$ cat config.mk
export PLATFORM = asap7
export DESIGN_NAME = posit_mult_core
export DESIGN_NICKNAME = d
export VERILOG_FILES = /design/src/rtl/posit_defines.sv /design/src/rtl/posit_mult_normalize.sv /design/src/rtl/posit_mult_core.sv
export SDC_FILE = /design/constraint.sdc
export NUM_CORES = 1
export LEC_CHECK = 0
export ABC_AREA = 1
export BUFFER_PORTS_ARGS = -buffer_cell BUFx4_ASAP7_75t_R
export CAP_MARGIN = 25
export CORE_MARGIN = 2.5
export CORE_UTILIZATION = 40
export CORNER = WC
export CTS_CLUSTER_DIAMETER = 5
export DETAILED_ROUTE_END_ITERATION = 12
export MAX_ROUTING_LAYER = M5
export SKIP_CTS_REPAIR_TIMING = 1
export SLEW_MARGIN = 0
export SYNTH_ARGS = -nofsm -noshare
export SYNTH_HDL_FRONTEND = slang
export SYNTH_HIERARCHICAL = 1
export SYNTH_MINIMUM_KEEP_SIZE = 0
export SYNTH_SLANG_ARGS = --single-unit
$ cat constraint.sdc
# times in ps, capacitances in fF
create_clock -name clk -period 880 [get_ports clk]
set_input_delay 44 -clock clk [delete_from_list [all_inputs] [get_ports clk]]
set_output_delay 44 -clock clk [all_outputs]
set_load 0.5 [all_outputs]
$ cat src/rtl/posit_defines.sv
// Shared width helpers and operand bundle type for the posit arithmetic datapath.
package posit_defines;

    typedef enum logic [0:0] {
        NORMAL,
        MULT
    } width_mode_e;

    localparam int unsigned DEF_POSIT_WIDTH = 8;
    localparam int unsigned DEF_POSIT_ES    = 0;

    // Scale spans [-(N-1)*2^ES, (N-1)*2^ES - 1]; a product of two needs one more bit.
    function automatic int unsigned get_scale_width(input int unsigned n, input int unsigned es,
                                                    input width_mode_e mode);
        int unsigned w;
        w = $clog2((n - 1) << es) + 1;
        if (mode == MULT) begin
            w = w + 1;
        end
        return w;
    endfunction

    function automatic int unsigned get_fraction_width(input int unsigned n, input int unsigned es,
                                                       input width_mode_e mode);
        int unsigned w;
        w = n - es - 3;
        if (mode == MULT) begin
            w = 2 * w + 1;
        end
        return w;
    endfunction

    function automatic int unsigned get_mult_scale_width(input int unsigned n,
                                                         input int unsigned es);
        return get_scale_width(n, es, MULT);
    endfunction

    function automatic int unsigned get_mult_fraction_width(input int unsigned n,
                                                            input int unsigned es);
        return get_fraction_width(n, es, MULT);
    endfunction

    localparam int unsigned DEF_SW = get_scale_width(DEF_POSIT_WIDTH, DEF_POSIT_ES, NORMAL);
    localparam int unsigned DEF_FW = get_fraction_width(DEF_POSIT_WIDTH, DEF_POSIT_ES, NORMAL);

    typedef struct packed {
        logic              sign;
        logic              inf;
        logic              zero;
        logic [DEF_SW-1:0] scale;
        logic [DEF_FW-1:0] fraction;
    } posit_unpacked_t;

endpackage

$ cat src/rtl/posit_mult_normalize.sv
// Normalizes an exact mantissa product (1.0 <= P < 4.0) and applies NaR/zero override.
module posit_mult_normalize
    import posit_defines::*;
#(
    parameter int unsigned POSIT_WIDTH = 8,
    parameter int unsigned POSIT_ES    = 0,
    localparam int unsigned FW  = get_fraction_width(POSIT_WIDTH, POSIT_ES, NORMAL),
    localparam int unsigned MSW = get_mult_scale_width(POSIT_WIDTH, POSIT_ES),
    localparam int unsigned MFW = get_mult_fraction_width(POSIT_WIDTH, POSIT_ES),
    localparam int unsigned PW  = 2 * FW + 2
) (
    input  logic [PW-1:0]  prod,
    input  logic [MSW-1:0] scale_sum,
    input  logic           prod_sign,
    input  logic           is_nar,
    input  logic           is_zero,
    output logic           sign,
    output logic           inf,
    output logic           zero,
    output logic [MSW-1:0] scale,
    output logic [MFW-1:0] fraction
);

    always_comb begin
        // MSB set means the product is in [2,4): drop that hidden bit and bump the scale.
        if (prod[PW-1]) begin
            fraction = prod[MFW-1:0];
            scale    = scale_sum + MSW'(1);
        end else begin
            fraction = {prod[MFW-2:0], 1'b0};
            scale    = scale_sum;
        end
        sign = prod_sign;
        inf  = 1'b0;
        zero = 1'b0;
        if (is_nar) begin
            sign     = 1'b1;
            inf      = 1'b1;
            scale    = '0;
            fraction = '0;
        end else if (is_zero) begin
            sign     = 1'b0;
            zero     = 1'b1;
            scale    = '0;
            fraction = '0;
        end
    end

endmodule

$ cat src/rtl/posit_mult_core.sv
// Three-stage valid/ready multiplier producing an exact, unrounded decoded posit product.
module posit_mult_core
    import posit_defines::*;
#(
    parameter int unsigned POSIT_WIDTH = 8,
    parameter int unsigned POSIT_ES    = 0,
    localparam int unsigned SW  = get_scale_width(POSIT_WIDTH, POSIT_ES, NORMAL),
    localparam int unsigned FW  = get_fraction_width(POSIT_WIDTH, POSIT_ES, NORMAL),
    localparam int unsigned MSW = get_mult_scale_width(POSIT_WIDTH, POSIT_ES),
    localparam int unsigned MFW = get_mult_fraction_width(POSIT_WIDTH, POSIT_ES)
) (
    input  logic           clk,
    input  logic           rst,
    input  logic           rts_i,
    output logic           rtr_o,
    input  logic           a_sign,
    input  logic           a_inf,
    input  logic           a_zero,
    input  logic [SW-1:0]  a_scale,
    input  logic [FW-1:0]  a_fraction,
    input  logic           b_sign,
    input  logic           b_inf,
    input  logic           b_zero,
    input  logic [SW-1:0]  b_scale,
    input  logic [FW-1:0]  b_fraction,
    output logic           rts_o,
    input  logic           rtr_i,
    output logic           sign,
    output logic           inf,
    output logic           zero,
    output logic [MSW-1:0] scale,
    output logic [MFW-1:0] fraction
);

    localparam int unsigned PW = 2 * FW + 2;

    logic en;
    logic v1, v2, v3;

    logic          s1, n1, z1;
    logic [SW-1:0] a_scale1, b_scale1;
    logic [FW-1:0] a_frac1, b_frac1;

    logic           s2, n2, z2;
    logic [PW-1:0]  p2, p_d;
    logic [MSW-1:0] e2, e_d;

    logic           norm_sign, norm_inf, norm_zero;
    logic [MSW-1:0] norm_scale;
    logic [MFW-1:0] norm_fraction;

    // Single global enable: the whole pipe stalls only when the output slot is full.
    assign en    = ~v3 | rtr_i;
    assign rtr_o = en;
    assign rts_o = v3;

    always_comb begin
        p_d = {{(FW + 1){1'b0}}, 1'b1, a_frac1} * {{(FW + 1){1'b0}}, 1'b1, b_frac1};
        e_d = {a_scale1[SW-1], a_scale1} + {b_scale1[SW-1], b_scale1};
    end

    posit_mult_normalize #(
        .POSIT_WIDTH(POSIT_WIDTH),
        .POSIT_ES   (POSIT_ES)
    ) u_normalize (
        .prod     (p2),
        .scale_sum(e2),
        .prod_sign(s2),
        .is_nar   (n2),
        .is_zero  (z2),
        .sign     (norm_sign),
        .inf      (norm_inf),
        .zero     (norm_zero),
        .scale    (norm_scale),
        .fraction (norm_fraction)
    );

    always_ff @(posedge clk) begin
        if (rst) begin
            v1       <= 1'b0;
            v2       <= 1'b0;
            v3       <= 1'b0;
            s1       <= 1'b0;
            n1       <= 1'b0;
            z1       <= 1'b0;
            a_scale1 <= '0;
            b_scale1 <= '0;
            a_frac1  <= '0;
            b_frac1  <= '0;
            s2       <= 1'b0;
            n2       <= 1'b0;
            z2       <= 1'b0;
            p2       <= '0;
            e2       <= '0;
            sign     <= 1'b0;
            inf      <= 1'b0;
            zero     <= 1'b0;
            scale    <= '0;
            fraction <= '0;
        end else if (en) begin
            v1       <= rts_i;
            s1       <= a_sign ^ b_sign;
            n1       <= a_inf | b_inf;
            z1       <= ~(a_inf | b_inf) & (a_zero | b_zero);
            a_scale1 <= a_scale;
            b_scale1 <= b_scale;
            a_frac1  <= a_fraction;
            b_frac1  <= b_fraction;

            v2 <= v1;
            s2 <= s1;
            n2 <= n1;
            z2 <= z1;
            p2 <= p_d;
            e2 <= e_d;

            v3       <= v2;
            sign     <= norm_sign;
            inf      <= norm_inf;
            zero     <= norm_zero;
            scale    <= norm_scale;
            fraction <= norm_fraction;
        end
    end

endmodule

==> out/metrics.cfg, run 1 <==
[outcome]
status = finished clean

[worst_setup_path]
required_ps = 951
critPathArrivalTime_ps = 903
start_kind = flop
crit_path_end_kind = flop
path_max_fanout = 6
critical_path_class = reg2reg

[drt]
m3_length_um = 429
routed_wl_um = 980
first_iter_violations = 63
wl_per_cell_um = 1.617
dr.pass1.iters = 3
ant_nets = 0
vias = 3674
drc = 0
m2_length_um = 405
post_drt_via_cell_ratio = 6.063
wl_m4_um = 92

[clock_tree]
clock_latency_ps = 92
cts.reportedPaths.clkPinSlew_ps = 34
htreeDepth = 3
cts_buffers = 9
root_buffer = BUFx4
cts_tree = done
cts.sinks = 63
clockBufferDepth = 2

[place]
port_buffers = 48
place_hpwl_um = 760.6
gp_congestion = 0.5858

[global_route]
grt_start_max_net_pins = 71
grt_first_pass_wirelength_mm = 1.659
grt_overflow_total = 0
grt_pass1_vias = 3617
grt_usage_pct = 5.698

[cells_and_area]
layout-drive-gt1-share_pct = 46.14
final_nets = 558
n_antenna_cell = 0
area_delta_synth_final_pct = 12.56
layout_common_cells = 112 x OA21x2, 85 x INVx1, 63 x DFFHQNx1, 57 x BUFx4, 25 x NOR2x1
nFillCells = 778
mostFrequentLayoutCell = OA21x2

[power_and_ir_drop]
p_total_w = 0.0001991
internal-power_w = 0.0001470
pwr-share-clk_pct = 35.5
power_frac_seq_pct = 38.8
peakVddDrop_mv = 1.054
pwr_density_cell_nw_per_um2 = 3023
switching_share_pct = 25.75
p_comb_share_pct = 25.7
power.leakage_nw = 854.6
p_switching_w = 0.00005128

[sta]
max_clock_freq_ghz = 1.202
report.final.slew_viol_count = 0
slew_headroom_pct = 25.98
rsz0062_at_grt = false
period_minus_slack_ps = 832.0
hold_violations = 0
skew_ps = 5.988
setup_viol_count_final = 0
min_period_over_period_pct = 94.54
tightest_slew_ps = 236.9
finalSetupTns_ps = 0

[synth]
synth_cells = 483
yosys_warnings = 33
syn-mean-instance-area_um2 = 0.1211
synthDistinctLibCells = 34
synth_fp_nets = 528
yosys_register_bits = 63
synthesis.area_um2 = 58.51
synthFlopType = DFFHQNx1
ys_seq_area_share_pct = 31.40
synthArstFlopShare_pct = 0

[floorplanning]
die_h_um = 17.09
initial_core_util_pct = 40.90
die_w_um = 17.09
rows = 44
io_pins = 49
fp.coreArea_um2 = 143.1
die-area_um2 = 292.2

[run]
cap_violations = 0

[hold_path]
hold_class = in2reg

## cells in the mapped netlist, types with 10 or more instances
master,n,area share (%)
OA211x2,10,2.0
OA21x2,112,20
XOR2x2,14,3.8
NOR2x1,25,3.7
AOI21x1,22,4.4
DFFHQNx1,63,31
BUFx2,31,3.9
INVx1,87,6.5
AO21x1,14,2.1
OAI21x1,17,3.4
FAx1,17,5.9
NAND2x1,24,3.6
## metal layers
layer	global-route usage, %	part of all wire, %
M3	7.800	44
M7	-	0
M2	9.321	41
M6	-	0
M4	2.290	9.4
M5	2.148	5.4
## critical path, stage by stage, from the launching register on
cell	delay [ps]
DFFHQNx1	124
INVx5	32
NAND2x1	31
FAx1	92
INVx1	29
FAx1	110
FAx1	158
OA22x2	63
OA21x2	28
AO21x1	45
AOI21x1	30
AND2x2	34
OAI21x1	16
AOI21x1	18
## area by class of cell
type	instances	area, um2	area share [%]
Multi-Input combinational cell	288	32.37	49.15
Sequential cell	63	18.37	27.89
Timing Repair Buffer	60	5.817	8.833
Inverter	91	4.141	6.287
Tap cell	88	2.566	3.896
Clock buffer	15	2.522	3.830
Clock inverter	1	0.07290	0.1107
## path summary, 6_finish.rpt
kind | from | endpoint | slack (ps) | cells past startpoint
min | b_scale[2] | b_scale1[2] | 9 | 2
min reg2reg | p2[3] | p2[3] | 97 | 2
max reg2reg | a_frac1[3] | p2[10] | 48 | 13
max | a_frac1[3] | p2[10] | 48 | 13
## power by group through the flow
stage	Clock, W	Sequential [W]	Combinational [W]
6_report	0.0000708	0.0000772	0.0000511
5_1_grt	0.0000743	0.0000775	0.0000544
4_1_cts	0.0000718	0.0000773	0.0000516
3_5_place_dp	0	0.0000797	0.0000515
3_3_place_gp	0	0.0000797	0.0000512
2_1_floorplan	0	0.0000792	0.0000451
## sequential cells by signal (all words and copies together), names as in the netlist, 4 cells and up
| register | cells |
|---|---|
| a_frac1 | 5 |
| a_scale1 | 4 |
| b_frac1 | 5 |
| b_scale1 | 4 |
| e2 | 5 |
| fraction | 11 |
| p2 | 12 |
| scale | 5 |
## metrics by stage
stage / util (%) / instances / cell area (um2) / hold WS (ps) / worst slack [ps]
2_1_floorplan: - / 483 / 58.51 / 74.20 / 87.88
5_1_grt: 46.04 / 606 / 65.86 / 0.5263 / 6.744
3_5_place_dp: 44.17 / 589 / 63.19 / 90.34 / 53.96
3_3_place_gp: 44.17 / 589 / 63.19 / 88.73 / 65.78
6_report: 46.04 / 606 / 65.86 / 9.452 / 48.02
4_1_cts: 45.98 / 605 / 65.79 / -13.70 / 51.00
## cell families after synthesis
| kind of cell | count (synthesis) | synth area share [%] |
|---|---|---|
| compound gates | 180 | 32.57 |
| xor+xnor | 18 | 4.984 |
| fa+ha+maj | 18 | 6.155 |
| buf+inv | 132 | 13.28 |
| flops | 63 | 31.40 |
| simple gates | 72 | 11.61 |
No activity file was read; power rests on OpenSTA's default activity.
==> run 2, diff against run 1 <==
--- a/config.mk
+++ b/config.mk
@@ -5,7 +5,6 @@
 export SDC_FILE = /design/constraint.sdc
 export NUM_CORES = 1
 export LEC_CHECK = 0
-export ABC_AREA = 1
 export BUFFER_PORTS_ARGS = -buffer_cell BUFx4_ASAP7_75t_R
 export CAP_MARGIN = 25
 export CORE_MARGIN = 2.5
==> out/metrics.cfg, run 2 <==
[sta]
finalSetupTns_ps = 0  ; unchanged
slew_headroom_pct = 25.68  ; -0.30 points
report.final.slew_viol_count = 0  ; unchanged
setup_viol_count_final = 0  ; unchanged
fin_ws_ps = 28.95  ; -19.07 ps
skew_ps = 5.747  ; -0.2410 ps
hold_slack_ps = 11.26  ; +1.812 ps
min_period_over_period_pct = 96.71  ; +2.2 points
rsz0062_at_grt = false
period_minus_slack_ps = 851.0  ; +19.07 ps
tightest_slew_ps = 237.8  ; +0.9592 ps
max_clock_freq_ghz = 1.175  ; -2.2%
hold_violations = 0  ; unchanged

[floorplanning]
die-area_um2 = 299.9  ; +2.6%
io_pins = 49  ; unchanged
rows = 44  ; unchanged
initial_core_util_pct = 41.69  ; +0.79 points
die_w_um = 17.32  ; +1.3%
fp.coreArea_um2 = 145.6  ; +1.8%
die_h_um = 17.32  ; +1.3%

[power_and_ir_drop]
pwr-share-clk_pct = 26.4  ; -9.1 points
power_frac_seq_pct = 44.5  ; +5.7 points
pwr_density_cell_nw_per_um2 = 2728  ; -9.8%
peakVddDrop_mv = 0.6815  ; -35%
p_comb_share_pct = 29.1  ; +3.4 points
p_total_w = 0.0001751  ; -12%
switching_share_pct = 27.62  ; +1.9 points
p_switching_w = 0.00004837  ; -5.7%
internal-power_w = 0.0001260  ; -14%
power.leakage_nw = 819.6  ; -4.1%

[cells_and_area]
area_delta_synth_final_pct = 5.740
nFillCells = 751  ; -3.5%
n_antenna_cell = 0  ; unchanged
largest_register = p2
largest_register_ffs = 12  ; unchanged
final_core_util_pct = 44.08  ; -2.0 points
final_nets = 543  ; -2.7%
mostFrequentLayoutCell = INVx1
layout_common_cells = 66 x INVx1, 63 x DFFHQNx1, 57 x BUFx4, 55 x OA211x2, 38 x OR2x2
largestRegisters = p2: 12 flops, fraction: 11 flops
layout-drive-gt1-share_pct = 48.11  ; +2.0 points

[drt]
m3_length_um = 481  ; +12%
first_iter_violations = 59  ; -6.3%
wl_per_cell_um = 1.709  ; +5.7%
dr.pass1.iters = 3  ; unchanged
routed_wl_mm = 1.010  ; +3.1%
drc = 0  ; unchanged
m2_length_um = 392  ; -3.2%
wl_m4_um = 84  ; -8.7%
vias = 3602  ; -2.0%
post_drt_via_cell_ratio = 6.095  ; +0.53%
ant_nets = 0  ; unchanged

[clock_tree]
cts.reportedPaths.clkPinSlew_ps = 32  ; -2 ps
htreeDepth = 3  ; unchanged
cts.sinks = 63  ; unchanged
clockBufferDepth = 2  ; unchanged
cts_tree = done
clock_latency_ps = 91  ; -2 ps
root_buffer = BUFx4
cts_buffers = 9  ; unchanged

[global_route]
grt_start_max_net_pins = 75  ; +5.6%
grt_overflow_total = 0  ; unchanged
grt_first_pass_wirelength_mm = 1.678  ; +1.1%
grt_pass1_vias = 3517  ; -2.8%
grt_usage_pct = 5.545  ; -0.15 points

[worst_setup_path]
required_ps = 951  ; about the same
max_stage_delay_ps = 135  ; -23 ps
critPathArrivalTime_ps = 922  ; +18 ps
worst_path_most_repeated_cell = FAx1
worst-r2r-cell-count = 12  ; -1
path_buf_inv = 1  ; -1
crit_family = adder cells
r2r_slack_ps = 29  ; -19 ps
critical_path_class = reg2reg
worstReg2RegEnd = p2[8]
path_cells = NOR2x1 -> FAx1 -> FAx1 -> FAx1 -> INVx1 -> FAx1 -> MAJx2 -> MAJx2 -> XNOR2x2 -> XNOR2x2 -> OA21x2 -> NOR2x1
regToRegStartpoint = a_frac1[3]
path_max_fanout = 6  ; unchanged
start_kind = flop
slowest_stage = FAx1
crit_path_end_kind = flop

[hold_path]
hold_path_end = a_frac1[1]
hold_class = in2reg
min-delay-start = a_fraction[1]
worstHoldPathCells = 2  ; unchanged

[run]
cap_violations = 0  ; unchanged

[place]
gp_congestion = 0.5416  ; -7.5%
port_buffers = 48  ; unchanged
dp_slack_ps = 25.56  ; -28.39 ps
place_hpwl_um = 776.1  ; +2.0%

[synth]
syn-mean-instance-area_um2 = 0.1181  ; -2.5%
yosysTopAreaCell = DFFHQNx1
synth_cells = 514  ; +6.4%
yosys_warnings = 33  ; unchanged
synthTopCellsByCount = 83 x BUFx2, 68 x INVx1, 63 x DFFHQNx1, 55 x OA211x2, 38 x OR2x2
synthesis.area_um2 = 60.71  ; +3.8%
synthArstFlopShare_pct = 0  ; unchanged
synth.most_common_cell = BUFx2
synthFlopType = DFFHQNx1
synthTopCellsByArea = DFFHQNx1 30%, OA211x2 11%, BUFx2 10%
synth_fp_nets = 559  ; +5.9%
ys_seq_area_share_pct = 30.26  ; -1.1 points
yosysTopAreaCellShare_pct = 30.26  ; -1.1 points
yosys_register_bits = 63  ; unchanged
synthDistinctLibCells = 32  ; -5.9%

[outcome]
status = finished clean

-- run 2: worst max path at each step --
stage / slack, ps / cells past startpoint / end / start
detailed placement: 26 / 12 / p2[8] / a_frac1[3]
CTS: 24 / 12 / p2[8] / a_frac1[3]
floorplan: 5 / 15 / p2[8] / b_frac1[4]
global placement: 31 / 12 / p2[8] / a_frac1[3]
global route: 3 / 15 / p2[8] / a_frac1[2]
finish: 29 / 12 / p2[8] / a_frac1[3]
-- run 2: final cells by class --
type / instances / area (um2) / share of cell area [%]
multi-input cells: 295 / 32.76 / 51.03
repair buffers: 61 / 5.890 / 9.176
clock inverters: 2 / 0.1458 / 0.2271
clock buffers: 14 / 1.458 / 2.271
well taps: 88 / 2.566 / 3.997
flip-flops and latches: 63 / 18.37 / 28.62
inverters: 68 / 3.003 / 4.679
-- run 2: worst reg2reg max path, stage delays in order (launching register included) --
cell and delay (ps):
DFFHQNx1 115, NOR2x1 42, FAx1 89, FAx1 110, FAx1 135, INVx1 41, FAx1 44, MAJx2 53
MAJx2 50, XNOR2x2 47, XNOR2x2 52, OA21x2 37, NOR2x1 15
-- run 2: through the flow --
stage | cells | area (um2)
2_1_floorplan | 514 | 60.73
3_5_place_dp | 574 | 62.52
4_1_cts | 590 | 64.12
3_3_place_gp | 574 | 62.52
6_report | 591 | 64.20
5_1_grt | 591 | 64.20
-- run 2: routing by layer --
layer	GRT usage [%]	share of wire, %	vias to the layer above
M1	-	-	1499
M2	8.806	39	1914
M3	8.061	48	141
M4	2.047	8.3	48
M5	1.972	5.0	0
M6	-	0	0
M7	-	0	-
-- run 2: kinds of logic after synthesis --
| logic type | after synthesis | synth area share, % |
|---|---|---|
| buffers and inverters | 156 | 15.78 |
| AND/OR/NAND/NOR | 152 | 22.24 |
| AO/OA/AOI/OAI | 87 | 16.02 |
| XOR/XNOR | 28 | 7.613 |
| adder cells (fa/ha/maj) | 28 | 8.093 |
| flip-flops | 63 | 30.26 |
-- run 2: power groups by stage --
stage	combinational, W	clock, W	sequential, W
after detailed placement	0.0000515	0	0.0000804
final	0.0000510	0.0000462	0.0000779
after floorplan	0.0000484	0	0.0000800
after global placement	0.0000512	0	0.0000804
after CTS	0.0000516	0.0000473	0.0000779
after global routing	0.0000542	0.0000497	0.0000782
==> run 3, diff against run 2 <==
--- a/config.mk
+++ b/config.mk
@@ -7,12 +7,16 @@
 export LEC_CHECK = 0
 export BUFFER_PORTS_ARGS = -buffer_cell BUFx4_ASAP7_75t_R
 export CAP_MARGIN = 25
+export CELL_PAD_IN_SITES_DETAIL_PLACEMENT = 0
+export CELL_PAD_IN_SITES_GLOBAL_PLACEMENT = 1
 export CORE_MARGIN = 2.5
-export CORE_UTILIZATION = 40
+export CORE_UTILIZATION = 47
 export CORNER = WC
 export CTS_CLUSTER_DIAMETER = 5
 export DETAILED_ROUTE_END_ITERATION = 12
+export HOLD_SLACK_MARGIN = 3.0
 export MAX_ROUTING_LAYER = M5
+export PLACE_DENSITY_LB_ADDON = 0.1
 export SKIP_CTS_REPAIR_TIMING = 1
 export SLEW_MARGIN = 0
 export SYNTH_ARGS = -nofsm -noshare
==> out/metrics.cfg, run 3 (synthesized netlist as in run 2, its figures left out) <==
[worst_setup_path]
worst-r2r-cell-count = 13  ; +1
r2r_slack_ps = 33  ; +4 ps
crit_path_end_kind = flop
critPathArrivalTime_ps = 919  ; -2 ps
required_ps = 953  ; +2 ps
regToRegStartpoint = a_frac1[2]
startpoint = a_frac1[2]
crit_family = adder cells
path_buf_inv = 2  ; +1
worst_path_most_repeated_cell = FAx1
slowest_stage = FAx1
path_cells = OR2x2 -> FAx1 -> INVx1 -> FAx1 -> FAx1 -> INVx1 -> FAx1 -> MAJx2 -> MAJx2 -> XNOR2x2 -> XNOR2x2 -> OA21x2 -> NOR2x1
start_kind = flop
critical_path_class = reg2reg
worstReg2RegEnd = p2[8]
cp.depth = 13  ; +1
endpoint = p2[8]
max_stage_delay_ps = 134  ; about the same
path_max_fanout = 4  ; -2

[clock_tree]
htreeDepth = 3  ; unchanged
clockBufferDepth = 2  ; unchanged
root_buffer = BUFx4
cts_tree = done
cts_buffers = 9  ; unchanged
cts.reportedPaths.clkPinSlew_ps = 34  ; +2 ps
clock_latency_ps = 94  ; +4 ps
cts.sinks = 63  ; unchanged

[sta]
setup_viol_count_final = 0  ; unchanged
max_clock_freq_ghz = 1.181  ; +0.49%
tightest_slew_ps = 231.1  ; -6.687 ps
fin_ws_ps = 33.13  ; +4.176 ps
min_period_over_period_pct = 96.24  ; -0.47 points
hold_violations = 0  ; unchanged
finalSetupTns_ps = 0  ; unchanged
slew_headroom_pct = 27.77  ; +2.1 points
period_minus_slack_ps = 846.9  ; -4.176 ps
rsz0062_at_grt = false
report.final.slew_viol_count = 0  ; unchanged
skew_ps = 7.842  ; +2.095 ps

[drt]
drc = 0  ; unchanged
ant_nets = 0  ; unchanged
routed_wl_mm = 1.023  ; +1.3%
first_iter_violations = 100  ; +69%
wl_per_cell_um = 1.731  ; +1.3%
dr.pass1.iters = 4  ; +1
vias = 3638  ; +1.0%
post_drt_via_cell_ratio = 6.156  ; +1.0%

[cells_and_area]
final_nets = 549  ; +1.1%
largestRegisters = p2: 12 flops, fraction: 11 flops
layout_common_cells = 66 x INVx1, 63 x DFFHQNx1, 57 x BUFx4, 55 x OA211x2, 38 x OR2x2
nFillCells = 706  ; -6.0%
mostFrequentLayoutCell = INVx1
largest_register = p2
largest_register_ffs = 12  ; unchanged
area_delta_synth_final_pct = 7.301
n_antenna_cell = 0  ; unchanged
layout-drive-gt1-share_pct = 48.72  ; +0.61 points

[place]
place_hpwl_um = 766.1  ; -1.3%
port_buffers = 48  ; unchanged
dp_slack_ps = 25.03  ; -0.5366 ps
gp_congestion = 0.5197  ; -4.0%

[global_route]
grt_pass1_vias = 3419  ; -2.8%
grt_usage_pct = 6.261  ; +0.72 points
grt_overflow_total = 0  ; unchanged
grt_first_pass_wirelength_mm = 1.669  ; -0.54%
grt_start_max_net_pins = 75  ; unchanged

[power_and_ir_drop]
peakVddDrop_mv = 2.509  ; +270%
pwr_density_cell_nw_per_um2 = 2955  ; +8.3%
power.leakage_nw = 844.2  ; +3.0%

[floorplanning]
fp.coreArea_um2 = 124.9  ; -14%
die_w_um = 16.37  ; -5.5%
initial_core_util_pct = 48.59  ; +6.9 points
io_pins = 49  ; unchanged
rows = 41  ; -6.8%
die-area_um2 = 267.8  ; -11%
die_h_um = 16.37  ; -5.5%

[hold_path]
hold_class = in2reg

[outcome]
status = finished clean

[run]
cap_violations = 0  ; unchanged

-- run 3: cell types whose count changed in the layout (fill, tap and decap cells not counted) --
cell / delta
BUFx10: +3
BUFx2: +5
BUFx24: +1
BUFx4f: -4
INVx3: -2
INVx5: +2
INVx6: +1
-- run 3: area by class of cell --
type	instances	area, um2	area share [%]
Multi-Input combinational cell	295	32.76	50.29
Sequential cell	63	18.37	28.20
Timing Repair Buffer	67	6.328	9.714
Inverter	68	3.003	4.611
Tap cell	82	2.391	3.671
Clock buffer	13	1.968	3.021
Clock inverter	3	0.3208	0.4924
-- run 3: metrics by stage --
step	total power, W	util, %	cells	hold WS, ps	cell area, um2
after floorplan	0.0001284	-	514	80.31	60.73
after global placement	0.0001317	50.02	570	81.91	62.49
after detailed placement	0.0001320	50.02	570	82.63	62.49
after CTS	0.0001939	51.85	586	-16.89	64.78
after global routing	0.0001992	52.14	591	3.070	65.14
final	0.0001925	52.14	591	9.704	65.14
-- run 3: how the worst min path moves through the flow --
stage / slack, ps / to / startpoint / cells past startpoint
floorplan: 80 / rts_o / v2 / 1
finish: 10 / a_frac1[2] / a_fraction[2] / 2
global placement: 82 / rts_o / v2 / 1
global route: 3 / a_frac1[2] / a_fraction[2] / 2
CTS: -17 / rts_o / rst / 2
detailed placement: 83 / rts_o / v2 / 1
-- run 3: power by group --
part	switching [W]	leakage, nW	internal, W	total, W
sequential	0.00000304	174	0.0000745	0.0000778
combinational	0.0000215	627	0.0000292	0.0000514
clock	0.0000271	43.1	0.0000363	0.0000634
total	0.0000517	844	0.000140	0.000193
-- run 3: metal layers --
metal	wire length, um	GRT usage [%]	vias to the layer above
M1	-	-	1508
M5	48	2.099	0
M2	419	10.27	1977
M3	480	9.151	111
M4	75	2.015	42
M7	0	-	-
M6	0	-	0
